`config.mk`:
```
export PLATFORM = ihp-sg13g2
export DESIGN_NAME = rowbias_shuffler
export DESIGN_NICKNAME = d
export VERILOG_FILES = /design/src/rtl/rowbias_shuffler.sv
export SDC_FILE = /design/constraint.sdc
export NUM_CORES = 1
export LEC_CHECK = 0
export ABC_AREA = 1
export ABC_CLOCK_PERIOD_IN_PS = 2560
export BUFFER_PORTS_ARGS = -buffer_cell sg13g2_buf_1
export CAP_MARGIN = 20
export CORE_ASPECT_RATIO = 1.5
export CORE_UTILIZATION = 36
export DETAILED_ROUTE_END_ITERATION = 16
export PLACE_DENSITY = 0.62
export REMOVE_ABC_BUFFERS = 1
export SYNTH_ARGS = -nofsm -noshare
export SYNTH_HDL_FRONTEND = slang
export SYNTH_SLANG_ARGS = --single-unit
```
`constraint.sdc`:
```
create_clock -name clock -period 2.56 [get_ports clock]
set_input_delay 0.64 -clock clock [delete_from_list [all_inputs] [get_ports clock]]
set_output_delay 0.64 -clock clock [all_outputs]
set_load 0.02 [all_outputs]
```
`src/rtl/rowbias_shuffler.sv`:
```
// rowbias_shuffler: one-hot row bias pool with LFSR-driven Fisher-Yates reshuffle
module rowbias_shuffler #(
  parameter int W = 8,
  parameter int LFSR_W = 16,
  parameter logic [LFSR_W-1:0] SEED = 16'hACE1,
  parameter logic [LFSR_W-1:0] TAPS = 16'hB400
) (
  input  logic              clock,
  input  logic              reset,
  input  logic              seed_load,
  input  logic [LFSR_W-1:0] seed_value,
  input  logic              shuffle_req,
  output logic              shuffle_busy,
  output logic              shuffle_done,
  input  logic              update,
  input  logic [W-1:0]      rqindex,
  output logic [W-1:0]      busvalue
);
  localparam int IW = $clog2(W);
  typedef enum logic {IDLE, SHUFFLE} state_t;
  state_t state, state_next;
  logic [W-1:0] pool [W];
  logic [LFSR_W-1:0] lfsr, lfsr_adv;
  logic [IW-1:0] i_cnt, j;
  logic accept, last_step;
  logic [W-1:0] lookup, pool_i, pool_j;
  always_comb begin
    j = lfsr[IW-1:0];
    accept = j <= i_cnt;
    last_step = state == SHUFFLE && accept && i_cnt == IW'(1);
    lfsr_adv = lfsr[0] ? (lfsr >> 1) ^ TAPS : lfsr >> 1;
    state_next = last_step ? IDLE :
                 (state == IDLE && shuffle_req && !seed_load) ? SHUFFLE : state;
  end
  // Descending scan so the lowest set request bit wins
  always_comb begin
    lookup = '0;
    pool_i = '0;
    pool_j = '0;
    for (int k = W - 1; k >= 0; k--) begin
      if (rqindex[k]) lookup = pool[k];
      if (IW'(k) == i_cnt) pool_i = pool[k];
      if (IW'(k) == j) pool_j = pool[k];
    end
  end
  assign shuffle_busy = state == SHUFFLE;
  always_ff @(posedge clock or negedge reset)
    if (!reset) state <= IDLE;
    else state <= state_next;
  always_ff @(posedge clock or negedge reset) begin
    if (!reset) begin
      for (int k = 0; k < W; k++) pool[k] <= W'(1) << k;
      lfsr <= SEED;
      busvalue <= '0;
      shuffle_done <= 1'b0;
      i_cnt <= IW'(W - 1);
    end else begin
      shuffle_done <= last_step;
      if (state == IDLE) begin
        if (seed_load) lfsr <= (seed_value == '0) ? SEED : seed_value;
        else if (shuffle_req) i_cnt <= IW'(W - 1);
        if (update) busvalue <= lookup;
      end else begin
        lfsr <= lfsr_adv;
        if (accept) begin
          i_cnt <= i_cnt - IW'(1);
          for (int k = 0; k < W; k++)
            if (IW'(k) == i_cnt) pool[k] <= pool_j;
            else if (IW'(k) == j) pool[k] <= pool_i;
        end
      end
    end
  end
endmodule

```
==> summary.md, run 1 <==
| Metric | Value |
|---|---|
| Detailed-route via count | `7,274` |
| Setup crit end kind | `flop` |
| Signal arrival time at the worst endpoint | `approximately 2.0 ns` |
| Initial DRT Pass Iterations | `5` |
| Final WS setup | `0.774 ns` |
| Clock insertion delay at the later pin of the skew report | `~0.31 ns` |
| Netlist Area Pre-Place | `between 10,000 and 15,000 um^2` |
| Overall die width | `190 um` |
| Core occupancy in the finished layout | `0.384` |
| Min cycle time layout | `1.79 ns` |
| Antenna Cells | `0` |
| Post-layout total power | `8.42 mW` |
| Distinct cells, synth | `31` |
| Post-layout instance area | `around 14,000 um^2` |
| Final-layout fill cell count | `2,383` |
| Initial Utilization | `0.365` |
| Hold slack | `just under 0.3 ns` |
| Unrepaired setup endpoints after global routing | `false` |
| Final Wtd Congestion | `approximately 0.5` |
| Fraction of final layout cells sized beyond drive strength 1 | `0.0914` |
| Clock root cell | `sg13g2_buf_8` |
| Vias in the first global route | `about 6,800` |
| CORE AREA | `~36,000 um^2` |
| Warnings, synthesis | `1` |
| Total routing usage reported by global routing | `0.0854` |
| Post-DRT Antenna Nets | `0` |
| DR DRC count | `0` |
| Violations in the final reports | `max-fanout violations` |
| Number of buffers on the longest clock path | `2` |
| Switching pwr | `about 3.3 mW` |
| Row Count | `between 60 and 70` |
| Number of hold violations in the final report | `0` |
| Synth Instances | `around 1,100` |
| Count of instances resized after the clock tree is built | `0` |
| Die Outline Area | `51,000 um^2` |
| Count of buffers from port buffering | `38` |
| Final setup viols | `0` |
| Sequential fraction of the synthesis area | `0.350` |
| Area Overhead vs Synth | `5.05%` |
| Number of pins with negative max-slew slack in the final report | `0` |
| Sum of negative setup slack | `0 ns` |
| Total half-perimeter wirelength after legalization and detailed placement | `25,800 um` |
| Count of H-tree levels built during CTS | `4` |
| Cell internal pwr | `between 5 and 6 mW` |
| Number of cells in the design after placement | `1,118` |
| Detail-routed net length per standard cell | `approximately 28 um` |
| Critical path required time | `2.75 ns` |
| Number of antenna violations at the first check in global routing | `0` |
| Count of hold-fix buffers inserted at cts | `0` |
| Maximum number of pins on one net before global-route repair | `17` |
| Total CTS buffers | `17` |
| Leakage power of the design | `approximately 1400 nW` |
| Wire length of the first global-routing pass | `roughly 49,000 um` |
| Relative slew slack | `0.834` |
| CP Launch Type | `flop` |
| CTS sink count | `93` |
| Final cell count without fillers | `between 1,000 and 1,500` |
| Run status | `finished, violations left` |
| Transition at the pin with the smallest max-transition slack | `between 0.4 and 0.5 ns` |
| Combinational cell fraction of total power | `0.426` |
| Critical-path maximum fanout | `8` |
| DP Area | `~13,000 um^2` |
| Post-synthesis register bit count | `93` |
| Synth Area per Inst | `roughly 12 um^2` |
| Pins over their fanout limit | `1` |
| Peak VDD IR | `0.0114 V` |
| Post-Route Skew | `0.00688 ns` |
| Switching share of power | `0.396` |
| TritonCTS clock tree | `done` |
| Fraction of power consumed by the clock network | `0.167` |
| Ratio of final minimum period to clock period | `0.698` |
| Total wirelength of the detailed-routed design | `32,300 um` |
| Setup slack after placement | `between 0.8 and 0.9 ns` |
| Post-layout net count | `approximately 1,200` |
| Total congestion overflow after global routing | `0` |
| Register clock-pin slew on the reported worst setup and hold paths | `roughly 0.03 ns` |
| Sequential fraction of design power | `0.407` |
| Critical Setup Path Class | `reg2reg` |
| PD cells | `616 nW/um^2` |
| Vert. Die Dim | `268 um` |
| Maximum frequency from static timing analysis | `around 560 MHz` |
| Max_cap viols | `0` |
| Vias per Instance | `6.39` |
| Tap cells | `0` |
| Count of boundary I/O pins | `39` |
| Worst hold-check path type | `reg2reg` |
| Number of DRC markers after the initial detailed-route iteration | `between 600 and 700` |
| Post-CTS setup buffers | `0` |
-- final timing paths --
path	startpoint	cells after the start	to	slack [ns]
setup / recovery	i_cnt[1]	8	pool[19]	0.77
max in group asynchronous	reset	4	shuffle_busy	1.27
hold reg to reg	pool[56]	2	pool[56]	0.30
hold / removal	pool[56]	2	pool[56]	0.30
setup reg to reg	i_cnt[1]	8	pool[19]	0.77
min in group asynchronous	reset	1	pool[54]	0.69
-- worst max-delay path: stages, from the launching register on --
cell,delay (ns)
sg13g2_dfrbpq_1,0.34
sg13g2_nand2_2,0.20
sg13g2_nor2_2,0.18
sg13g2_buf_1,0.19
sg13g2_buf_1,0.22
sg13g2_nand2_1,0.26
sg13g2_nand4_1,0.14
sg13g2_nand2_1,0.09
sg13g2_nand2_1,0.04
-- synthesized netlist by cell type, drive strengths merged --
master  instances  area, um^2
inv            65         432
a21o            1        14.5
and2            4        36.3
nand4          32         348
a22oi           9        97.6
nor4            2        21.8
dfrbpq         93        4560
nand2         410        3070
xor2            1        14.5
xnor2           1        14.5
a21oi          85         777
buf            61         958
nand3          77         699
nor3            9         125
nand3b          3        38.1
nor2          122         998
nand2b         11        99.8
nor2b          55         521
o21ai          21         191
-- layout make-up --
| class | count | area (um^2) | share of cell area |
|---|---|---|---|
| multi-input cells | 843 | 7070 | 0.517 |
| flip-flops and latches | 93 | 4560 | 0.333 |
| repair buffers | 117 | 849 | 0.0621 |
| clock buffers | 17 | 749 | 0.0548 |
| inverters | 65 | 432 | 0.0316 |
| clock inverters | 3 | 16.3 | 0.00119 |
-- power groups by stage --
stage | Clock, mW | Sequential [mW] | Combinational, mW
5_1_grt | 1.48 | 3.49 | 4.01
2_1_floorplan | 0 | 3.32 | 2.35
4_1_cts | 1.42 | 3.43 | 3.56
3_5_place_dp | 0 | 3.45 | 3.55
3_3_place_gp | 0 | 3.45 | 3.51
6_report | 1.41 | 3.43 | 3.59
-- logic make-up after synthesis --
kind of cell / count (synthesis) / synth area share
AO/OA/AOI/OAI: 116 / 0.0829
XOR/XNOR: 2 / 0.00223
buffers and inverters: 126 / 0.107
flip-flops: 93 / 0.350
AND/OR/NAND/NOR: 725 / 0.458
-- layer usage --
layer / routed length, um / share of wire / up-vias / global-route usage
Metal5: 29 / 0.00090 / - / 0
Metal1: - / - / 3613 / -
Metal2: 17200 / 0.53 / 3301 / 0.238
Metal4: 3130 / 0.097 / 3 / 0.00853
Metal3: 11900 / 0.37 / 357 / 0.110
-- registers in the layout, indices dropped and copies added (netlist names) --
signal and cells:
busvalue 8, i_cnt 3, lfsr 16, pool 64, shuffle_busy 1, shuffle_done 1
-- placed cells by master, fill, tap and decap left out --
cell | netlist | final
sg13g2_a21o_2 | 1 | 1
sg13g2_a21oi_1 | 84 | 84
sg13g2_a21oi_2 | 1 | 1
sg13g2_a22oi_1 | 9 | 9
sg13g2_and2_1 | 4 | 4
sg13g2_buf_1 | 26 | 117
sg13g2_buf_16 | 5 | 16
sg13g2_buf_8 | 16 | 1
sg13g2_dfrbpq_1 | 93 | 93
sg13g2_inv_1 | 50 | 53
sg13g2_inv_2 | 5 | 5
sg13g2_inv_4 | 8 | 8
sg13g2_inv_8 | 2 | 2
sg13g2_nand2_1 | 383 | 383
sg13g2_nand2_2 | 27 | 27
sg13g2_nand2b_1 | 11 | 11
sg13g2_nand3_1 | 77 | 77
sg13g2_nand3b_1 | 3 | 3
sg13g2_nand4_1 | 32 | 32
sg13g2_nor2_1 | 91 | 91
sg13g2_nor2_2 | 31 | 31
sg13g2_nor2b_1 | 49 | 49
sg13g2_nor2b_2 | 6 | 6
sg13g2_nor3_1 | 3 | 3
sg13g2_nor3_2 | 6 | 6
sg13g2_nor4_1 | 2 | 2
sg13g2_o21ai_1 | 21 | 21
sg13g2_xnor2_1 | 1 | 1
sg13g2_xor2_1 | 1 | 1
(Power assumes the default switching activity.)
==> run 2: changes to the inputs <==
Settings changed: ABC_CLOCK_PERIOD_IN_PS 2560 to 1870.
Clock period 2.56 ns to 1.87 ns, I/O delays scaled along.
==> summary.md, run 2 (synthesized netlist as in run 1, its figures left out) <==
| Metric | Value |
|---|---|
| Setup slack after placement | `0.296 ns (-0.525 ns)` |
| Metal3 wire length | `11,900 um (+0.26%)` |
| Number of antenna violations at the first check in global routing | `0 (unchanged)` |
| Wl on Metal2 | `16,700 um (-3.0%)` |
| Total routing usage reported by global routing | `0.0854 (about the same)` |
| Min cycle time layout | `1.56 ns (-0.223 ns)` |
| Tap cells | `0 (unchanged)` |
| Number of cells in the design after placement | `1,127 (+0.81%)` |
| Initial Utilization | `0.365 (unchanged)` |
| Hold slack | `0.293 ns (-0.00500 ns)` |
| Final cell count without fillers | `1,147 (+0.79%)` |
| Post-layout net count | `1,175 (+0.77%)` |
| Sum of negative setup slack | `0 ns (unchanged)` |
| Count of buffers from port buffering | `38 (unchanged)` |
| Final setup viols | `0 (unchanged)` |
| Detailed-route via count | `7,305 (+0.43%)` |
| Peak VDD IR | `0.0329 V (+190%)` |
| Post-Route Skew | `0.00332 ns (-0.00356 ns)` |
| Register clock-pin slew on the reported worst setup and hold paths | `0.03 ns (about the same)` |
| Total congestion overflow after global routing | `0 (unchanged)` |
| Signal arrival time at the worst endpoint | `1.75 ns (-0.22 ns)` |
| Vias per Instance | `6.37 (-0.36%)` |
| Final WS setup | `0.308 ns (-0.467 ns)` |
| Flip-flop count of the largest register, all copies and words added | `64 (unchanged)` |
| Overall die width | `190 um (unchanged)` |
| Maximum number of pins on one net before global-route repair | `17 (unchanged)` |
| CTS sink count | `93 (unchanged)` |
| TritonCTS clock tree | `done` |
| Beginning of the worst hold path | `pool[14]` |
| Wire length of the first global-routing pass | `49,000 um (+0.74%)` |
| Most frequent cells in the layout | `sg13g2_nand2_1, sg13g2_buf_1, sg13g2_dfrbpq_1, sg13g2_nor2_1, sg13g2_a21oi_1` |
| Transition at the pin with the smallest max-transition slack | `0.437 ns (+0.0210 ns)` |
| Setup crit end kind | `flop` |
| Number of hold violations in the final report | `0 (unchanged)` |
| Ratio of final minimum period to clock period | `0.835 (+0.138)` |
| Biggest regs | `pool x64, lfsr x16, busvalue x8` |
| Detail-routed net length per standard cell | `27.6 um (-2.6%)` |
| Number of DRC markers after the initial detailed-route iteration | `503 (-24%)` |
| Uppermost layer routed | `Metal5` |
| Hold Crit Depth | `2 (unchanged)` |
| Worst reg-to-reg setup slack | `0.31 ns (-0.47 ns)` |
| Number of pins with negative max-slew slack in the final report | `0 (unchanged)` |
| Biggest register | `pool` |
| Fraction of final layout cells sized beyond drive strength 1 | `0.0942 (+0.00277)` |
| Run status | `finished, violations left` |
| Post-DRT Antenna Nets | `0 (unchanged)` |
| Relative slew slack | `0.826 (-0.00838)` |
| Area Overhead vs Synth | `5.60%` |
| Total half-perimeter wirelength after legalization and detailed placement | `25,500 um (-1.1%)` |
| Endpoint of the worst-slack reg-to-reg timing path | `pool[30]` |
| Vias in the first global route | `7,072 (+4.0%)` |
| Clock root cell | `sg13g2_buf_8` |
| R2R cell count | `10 (+2)` |
| Min-Delay Endpoint | `pool[14]` |
| Leakage power of the design | `1410 nW (-0.66%)` |
| Final Wtd Congestion | `0.528 (+5.6%)` |
| Total wirelength of the detailed-routed design | `31,700 um (-1.8%)` |
| Worst r2r src | `i_cnt[0]` |
| Critical Setup Path Class | `reg2reg` |
| Number of buffers on the longest clock path | `2 (unchanged)` |
| CP Launch Type | `flop` |
| Count of H-tree levels built during CTS | `4 (unchanged)` |
| Final-layout fill cell count | `2,411 (+1.2%)` |
| Post-layout instance area | `13,700 um^2 (+0.53%)` |
| PD cells | `834 nW/um^2 (+35%)` |
| Unrepaired setup endpoints after global routing | `false` |
| Most common cell after layout, fill and taps aside | `sg13g2_nand2_1` |
| Post-layout total power | `11.5 mW (+36%)` |
| Ordered list of cells on the worst path | `buf_1 > nand2_2 > nor2_2 > buf_1 > inv_1 > buf_1 > nor2_1 > nor2_2 > nand2_2 > nand2_2` |
| Worst hold-check path type | `reg2reg` |
| Clock insertion delay at the later pin of the skew report | `0.30 ns (about the same)` |
| Die Outline Area | `51,000 um^2 (unchanged)` |
| Critical path required time | `2.06 ns (-0.69 ns)` |
| Critical-path top delay cell | `sg13g2_dfrbpq_1` |
| Violations in the final reports | `max-fanout violations` |
| Count of boundary I/O pins | `39 (unchanged)` |
| Count of hold-fix buffers inserted at cts | `0 (unchanged)` |
| Post-CTS setup buffers | `0 (unchanged)` |
| DP Area | `13,000 um^2 (+0.56%)` |
| DR DRC count | `0 (unchanged)` |
| Maximum frequency from static timing analysis | `640 MHz (+14%)` |
| Row Count | `61 (unchanged)` |
| Max_cap viols | `0 (unchanged)` |
| Highest cell delay on the worst timing path | `0.33 ns (about the same)` |
| Critical-path maximum fanout | `8 (unchanged)` |
| Antenna Cells | `0 (unchanged)` |
| Pins over their fanout limit | `1 (unchanged)` |
| CORE AREA | `35,600 um^2 (unchanged)` |
| Total CTS buffers | `17 (unchanged)` |
| Core occupancy in the finished layout | `0.386 (+0.00204)` |
| Initial DRT Pass Iterations | `5 (unchanged)` |
| Total length of routed Metal4 wires | `3040 um (-2.8%)` |
| Count of instances resized after the clock tree is built | `0 (unchanged)` |
| Vert. Die Dim | `268 um (unchanged)` |
-- run 2: final cells by class --
cell class | count | area [um^2] | share of cell area
multi-input cells | 843 | 7070 | 0.514
flip-flops and latches | 93 | 4560 | 0.331
repair buffers | 126 | 922 | 0.0671
clock buffers | 17 | 749 | 0.0545
inverters | 65 | 432 | 0.0314
clock inverters | 3 | 16.3 | 0.00119
-- run 2: critical path, delay by kind of cell, from the launching register on --
family,cells,cell delay [ns]
buffers and inverters,4,0.60
AND/OR/NAND/NOR,6,0.51
flip-flops,1,0.33
-- run 2: worst max path at each step --
stage,from,to,cells after the start
after floorplan,lfsr[0],pool[50],8
after global placement,lfsr[2],pool[40],11
after detailed placement,lfsr[2],pool[41],11
after CTS,lfsr[2],pool[41],11
after global routing,i_cnt[0],pool[24],10
final,i_cnt[0],pool[30],10
-- run 2: layer usage --
metal / global-route usage / vias to the layer above
Metal5: 0 / -
Metal4: 0.00861 / 3
Metal3: 0.115 / 328
Metal2: 0.231 / 3337
Metal1: - / 3637
-- run 2: report_power, final --
group	total, mW	internal [mW]	switching, mW
registers	4.67	4.01	0.656
logic	4.88	1.69	3.19
clock network	1.92	1.29	0.631
==> run 3: changes to the inputs <==
Settings changed: ABC_CLOCK_PERIOD_IN_PS 1870 to 1650.
Clock period 1.87 ns to 1.65 ns, I/O delays scaled along.
==> summary.md, run 3 (synthesized netlist as in run 1, its figures left out) <==
| Metric | Value |
|---|---|
| Die Outline Area | `51,000 um^2 (unchanged)` |
| Total half-perimeter wirelength after legalization and detailed placement | `25,900 um (+1.5%)` |
| Post-DRT Antenna Nets | `0 (unchanged)` |
| Ratio of final minimum period to clock period | `0.903 (+0.0671)` |
| Critical-path maximum fanout | `8 (unchanged)` |
| Transition at the pin with the smallest max-transition slack | `0.324 ns (-0.113 ns)` |
| Register clock-pin slew on the reported worst setup and hold paths | `0.03 ns (about the same)` |
| Combinational cell fraction of total power | `0.434 (+0.008)` |
| Detail-routed net length per standard cell | `27.9 um (+0.87%)` |
| Most common cell after layout, fill and taps aside | `sg13g2_nand2_1` |
| Number of buffers on the longest clock path | `2 (unchanged)` |
| Unrepaired setup endpoints after global routing | `false` |
| Sequential fraction of design power | `0.402 (-0.005)` |
| Beginning of the worst hold path | `pool[56]` |
| Number of pins with negative max-slew slack in the final report | `0 (unchanged)` |
| Maximum number of pins on one net before global-route repair | `17 (unchanged)` |
| Detailed-route via count | `7,402 (+1.3%)` |
| Signal arrival time at the worst endpoint | `1.68 ns (-0.07 ns)` |
| Final Wtd Congestion | `0.514 (-2.8%)` |
| Min cycle time layout | `1.49 ns (-0.0730 ns)` |
| Vias in the first global route | `6,917 (-2.2%)` |
| Total congestion overflow after global routing | `0 (unchanged)` |
| Initial DRT Pass Iterations | `4 (-1)` |
| Critical Setup Path Class | `reg2reg` |
| Run status | `finished, violations left` |
| Total routing usage reported by global routing | `0.0848 (-0.000629)` |
| Number of cells in the design after placement | `1,129 (+0.18%)` |
| Number of DRC markers after the initial detailed-route iteration | `566 (+13%)` |
| Area taken by multi-input logic gates | `7090 um^2 (+0.26%)` |
| Setup slack after placement | `0.0997 ns (-0.197 ns)` |
| PD cells | `949 nW/um^2 (+14%)` |
| Post-layout net count | `1,183 (+0.68%)` |
| Clock insertion delay at the later pin of the skew report | `0.31 ns (about the same)` |
| Final-layout fill cell count | `2,398 (-0.54%)` |
| Initial Utilization | `0.365 (unchanged)` |
| Violations in the final reports | `max-fanout violations` |
| Biggest register | `pool` |
| Post-layout total power | `13.2 mW (+15%)` |
| Final cell count without fillers | `1,155 (+0.70%)` |
| Max_cap viols | `0 (unchanged)` |
| Critical path required time | `1.84 ns (-0.22 ns)` |
| Count of boundary I/O pins | `39 (unchanged)` |
| Sum of negative setup slack | `0 ns (unchanged)` |
| Setup crit end kind | `flop` |
| Worst hold-check path type | `reg2reg` |
| Vias per Instance | `6.41 (+0.63%)` |
| Count of buffers from port buffering | `38 (unchanged)` |
| Pins over their fanout limit | `1 (unchanged)` |
| Count of H-tree levels built during CTS | `4 (unchanged)` |
| Cell internal pwr | `8.05 mW (+15%)` |
| Final WS setup | `0.161 ns (-0.147 ns)` |
| Flip-flop count of the largest register, all copies and words added | `64 (unchanged)` |
| Biggest regs | `pool x64, lfsr x16, busvalue x8` |
| Switching share of power | `0.391 (+0.000633)` |
| CTS sink count | `93 (unchanged)` |
| DR DRC count | `0 (unchanged)` |
| Wire length of the first global-routing pass | `48,600 um (-0.87%)` |
| TritonCTS clock tree | `done` |
| Tap cells | `0 (unchanged)` |
| Antenna Cells | `0 (unchanged)` |
| Total CTS buffers | `17 (unchanged)` |
| Row Count | `61 (unchanged)` |
| Worst reg-to-reg setup slack | `0.16 ns (-0.15 ns)` |
| Total wirelength of the detailed-routed design | `32,200 um (+1.6%)` |
| CP Launch Type | `flop` |
| Relative slew slack | `0.871 (+0.0450)` |
| Maximum frequency from static timing analysis | `671 MHz (+4.9%)` |
| Number of antenna violations at the first check in global routing | `0 (unchanged)` |
| Fraction of final layout cells sized beyond drive strength 1 | `0.116 (+0.0219)` |
| Sequential cell area in the final layout | `4560 um^2 (about the same)` |
| Post-Route Skew | `0.0112 ns (+0.00785 ns)` |
| Overall die width | `190 um (unchanged)` |
| Fraction of power consumed by the clock network | `0.164 (-0.003)` |
| Final setup viols | `0 (unchanged)` |
| Peak VDD IR | `0.0323 V (-1.8%)` |
| Clock root cell | `sg13g2_buf_8` |
| Switching pwr | `5.17 mW (+16%)` |
| CORE AREA | `35,600 um^2 (unchanged)` |
| CP startpoint | `i_cnt[2]` |
| Worst r2r src | `i_cnt[2]` |
| Number of hold violations in the final report | `0 (unchanged)` |
| Leakage power of the design | `1400 nW (-0.79%)` |
| Most frequent cells in the layout | `sg13g2_nand2_1, sg13g2_buf_1, sg13g2_dfrbpq_1, sg13g2_nor2_1, sg13g2_a21oi_1` |
| Vert. Die Dim | `268 um (unchanged)` |
| Area Overhead vs Synth | `7.11%` |
-- run 3: cell count changes in the layout (fill, tap and decap cells not counted), sizes merged --
cell	delta
buf	+8
-- run 3: layout make-up --
cell class	instances	share of cell area
Multi-Input combinational cell	843	0.508
Clock buffer	17	0.0538
Sequential cell	93	0.327
Timing Repair Buffer	134	0.0786
Inverter	65	0.0310
Clock inverter	3	0.00117
-- run 3: path summary, 6_finish.rpt --
check | to | depth (start not counted)
min in group asynchronous | pool[45] | 1
max reg2reg | pool[56] | 10
max | pool[56] | 10
min | pool[56] | 2
max in group asynchronous | pool[62] | 3
min reg2reg | pool[56] | 2
-- run 3: per-layer routing --
| metal | wire length (um) | vias up | global-route usage |
|---|---|---|---|
| Metal3 | 11700 | 364 | 0.110 |
| Metal2 | 17300 | 3384 | 0.240 |
| Metal5 | 0 | - | 0 |
| Metal4 | 3100 | 0 | 0.00413 |
| Metal1 | - | 3654 | - |
-- run 3: critical path: stages, from the launching register on --
cell             delay (ns)
sg13g2_dfrbpq_1        0.25
sg13g2_buf_2           0.16
sg13g2_nor3_2          0.30
sg13g2_buf_2           0.22
sg13g2_nand2_1         0.07
sg13g2_nand2_1         0.05
sg13g2_nor2_2          0.06
sg13g2_buf_8           0.09
sg13g2_and2_1          0.08
sg13g2_nand3_1         0.05
sg13g2_nand2_1         0.04
-- run 3: per-stage QoR --
step / utilization / hold WS (ns) / instance area [um^2]
after global placement: 0.367 / 0.285 / 13100
after detailed placement: 0.367 / 0.285 / 13100
after floorplan: - / 0.271 / 12100
after global routing: 0.391 / 0.257 / 13900
after CTS: 0.389 / 0.279 / 13900
final: 0.391 / 0.296 / 13900
-- run 3: power groups by stage --
stage / Clock, mW / Combinational [mW] / Sequential [mW]
floorplan: 0 / 3.64 / 5.16
global placement: 0 / 5.57 / 5.33
detailed placement: 0 / 5.61 / 5.33
CTS: 2.21 / 5.64 / 5.31
global route: 2.29 / 6.37 / 5.43
finish: 2.17 / 5.74 / 5.31
-- run 3: repair_timing --
| action | 4_1_cts | 5_1_grt |
|---|---|---|
| setup buffers | 0 | 6 |
| endpoints found under the setup margin | 0 | 30 |
| resized for setup | 0 | 6 |
| hold buffers | 0 | 0 |
| endpoints found under the hold margin | 0 | 0 |
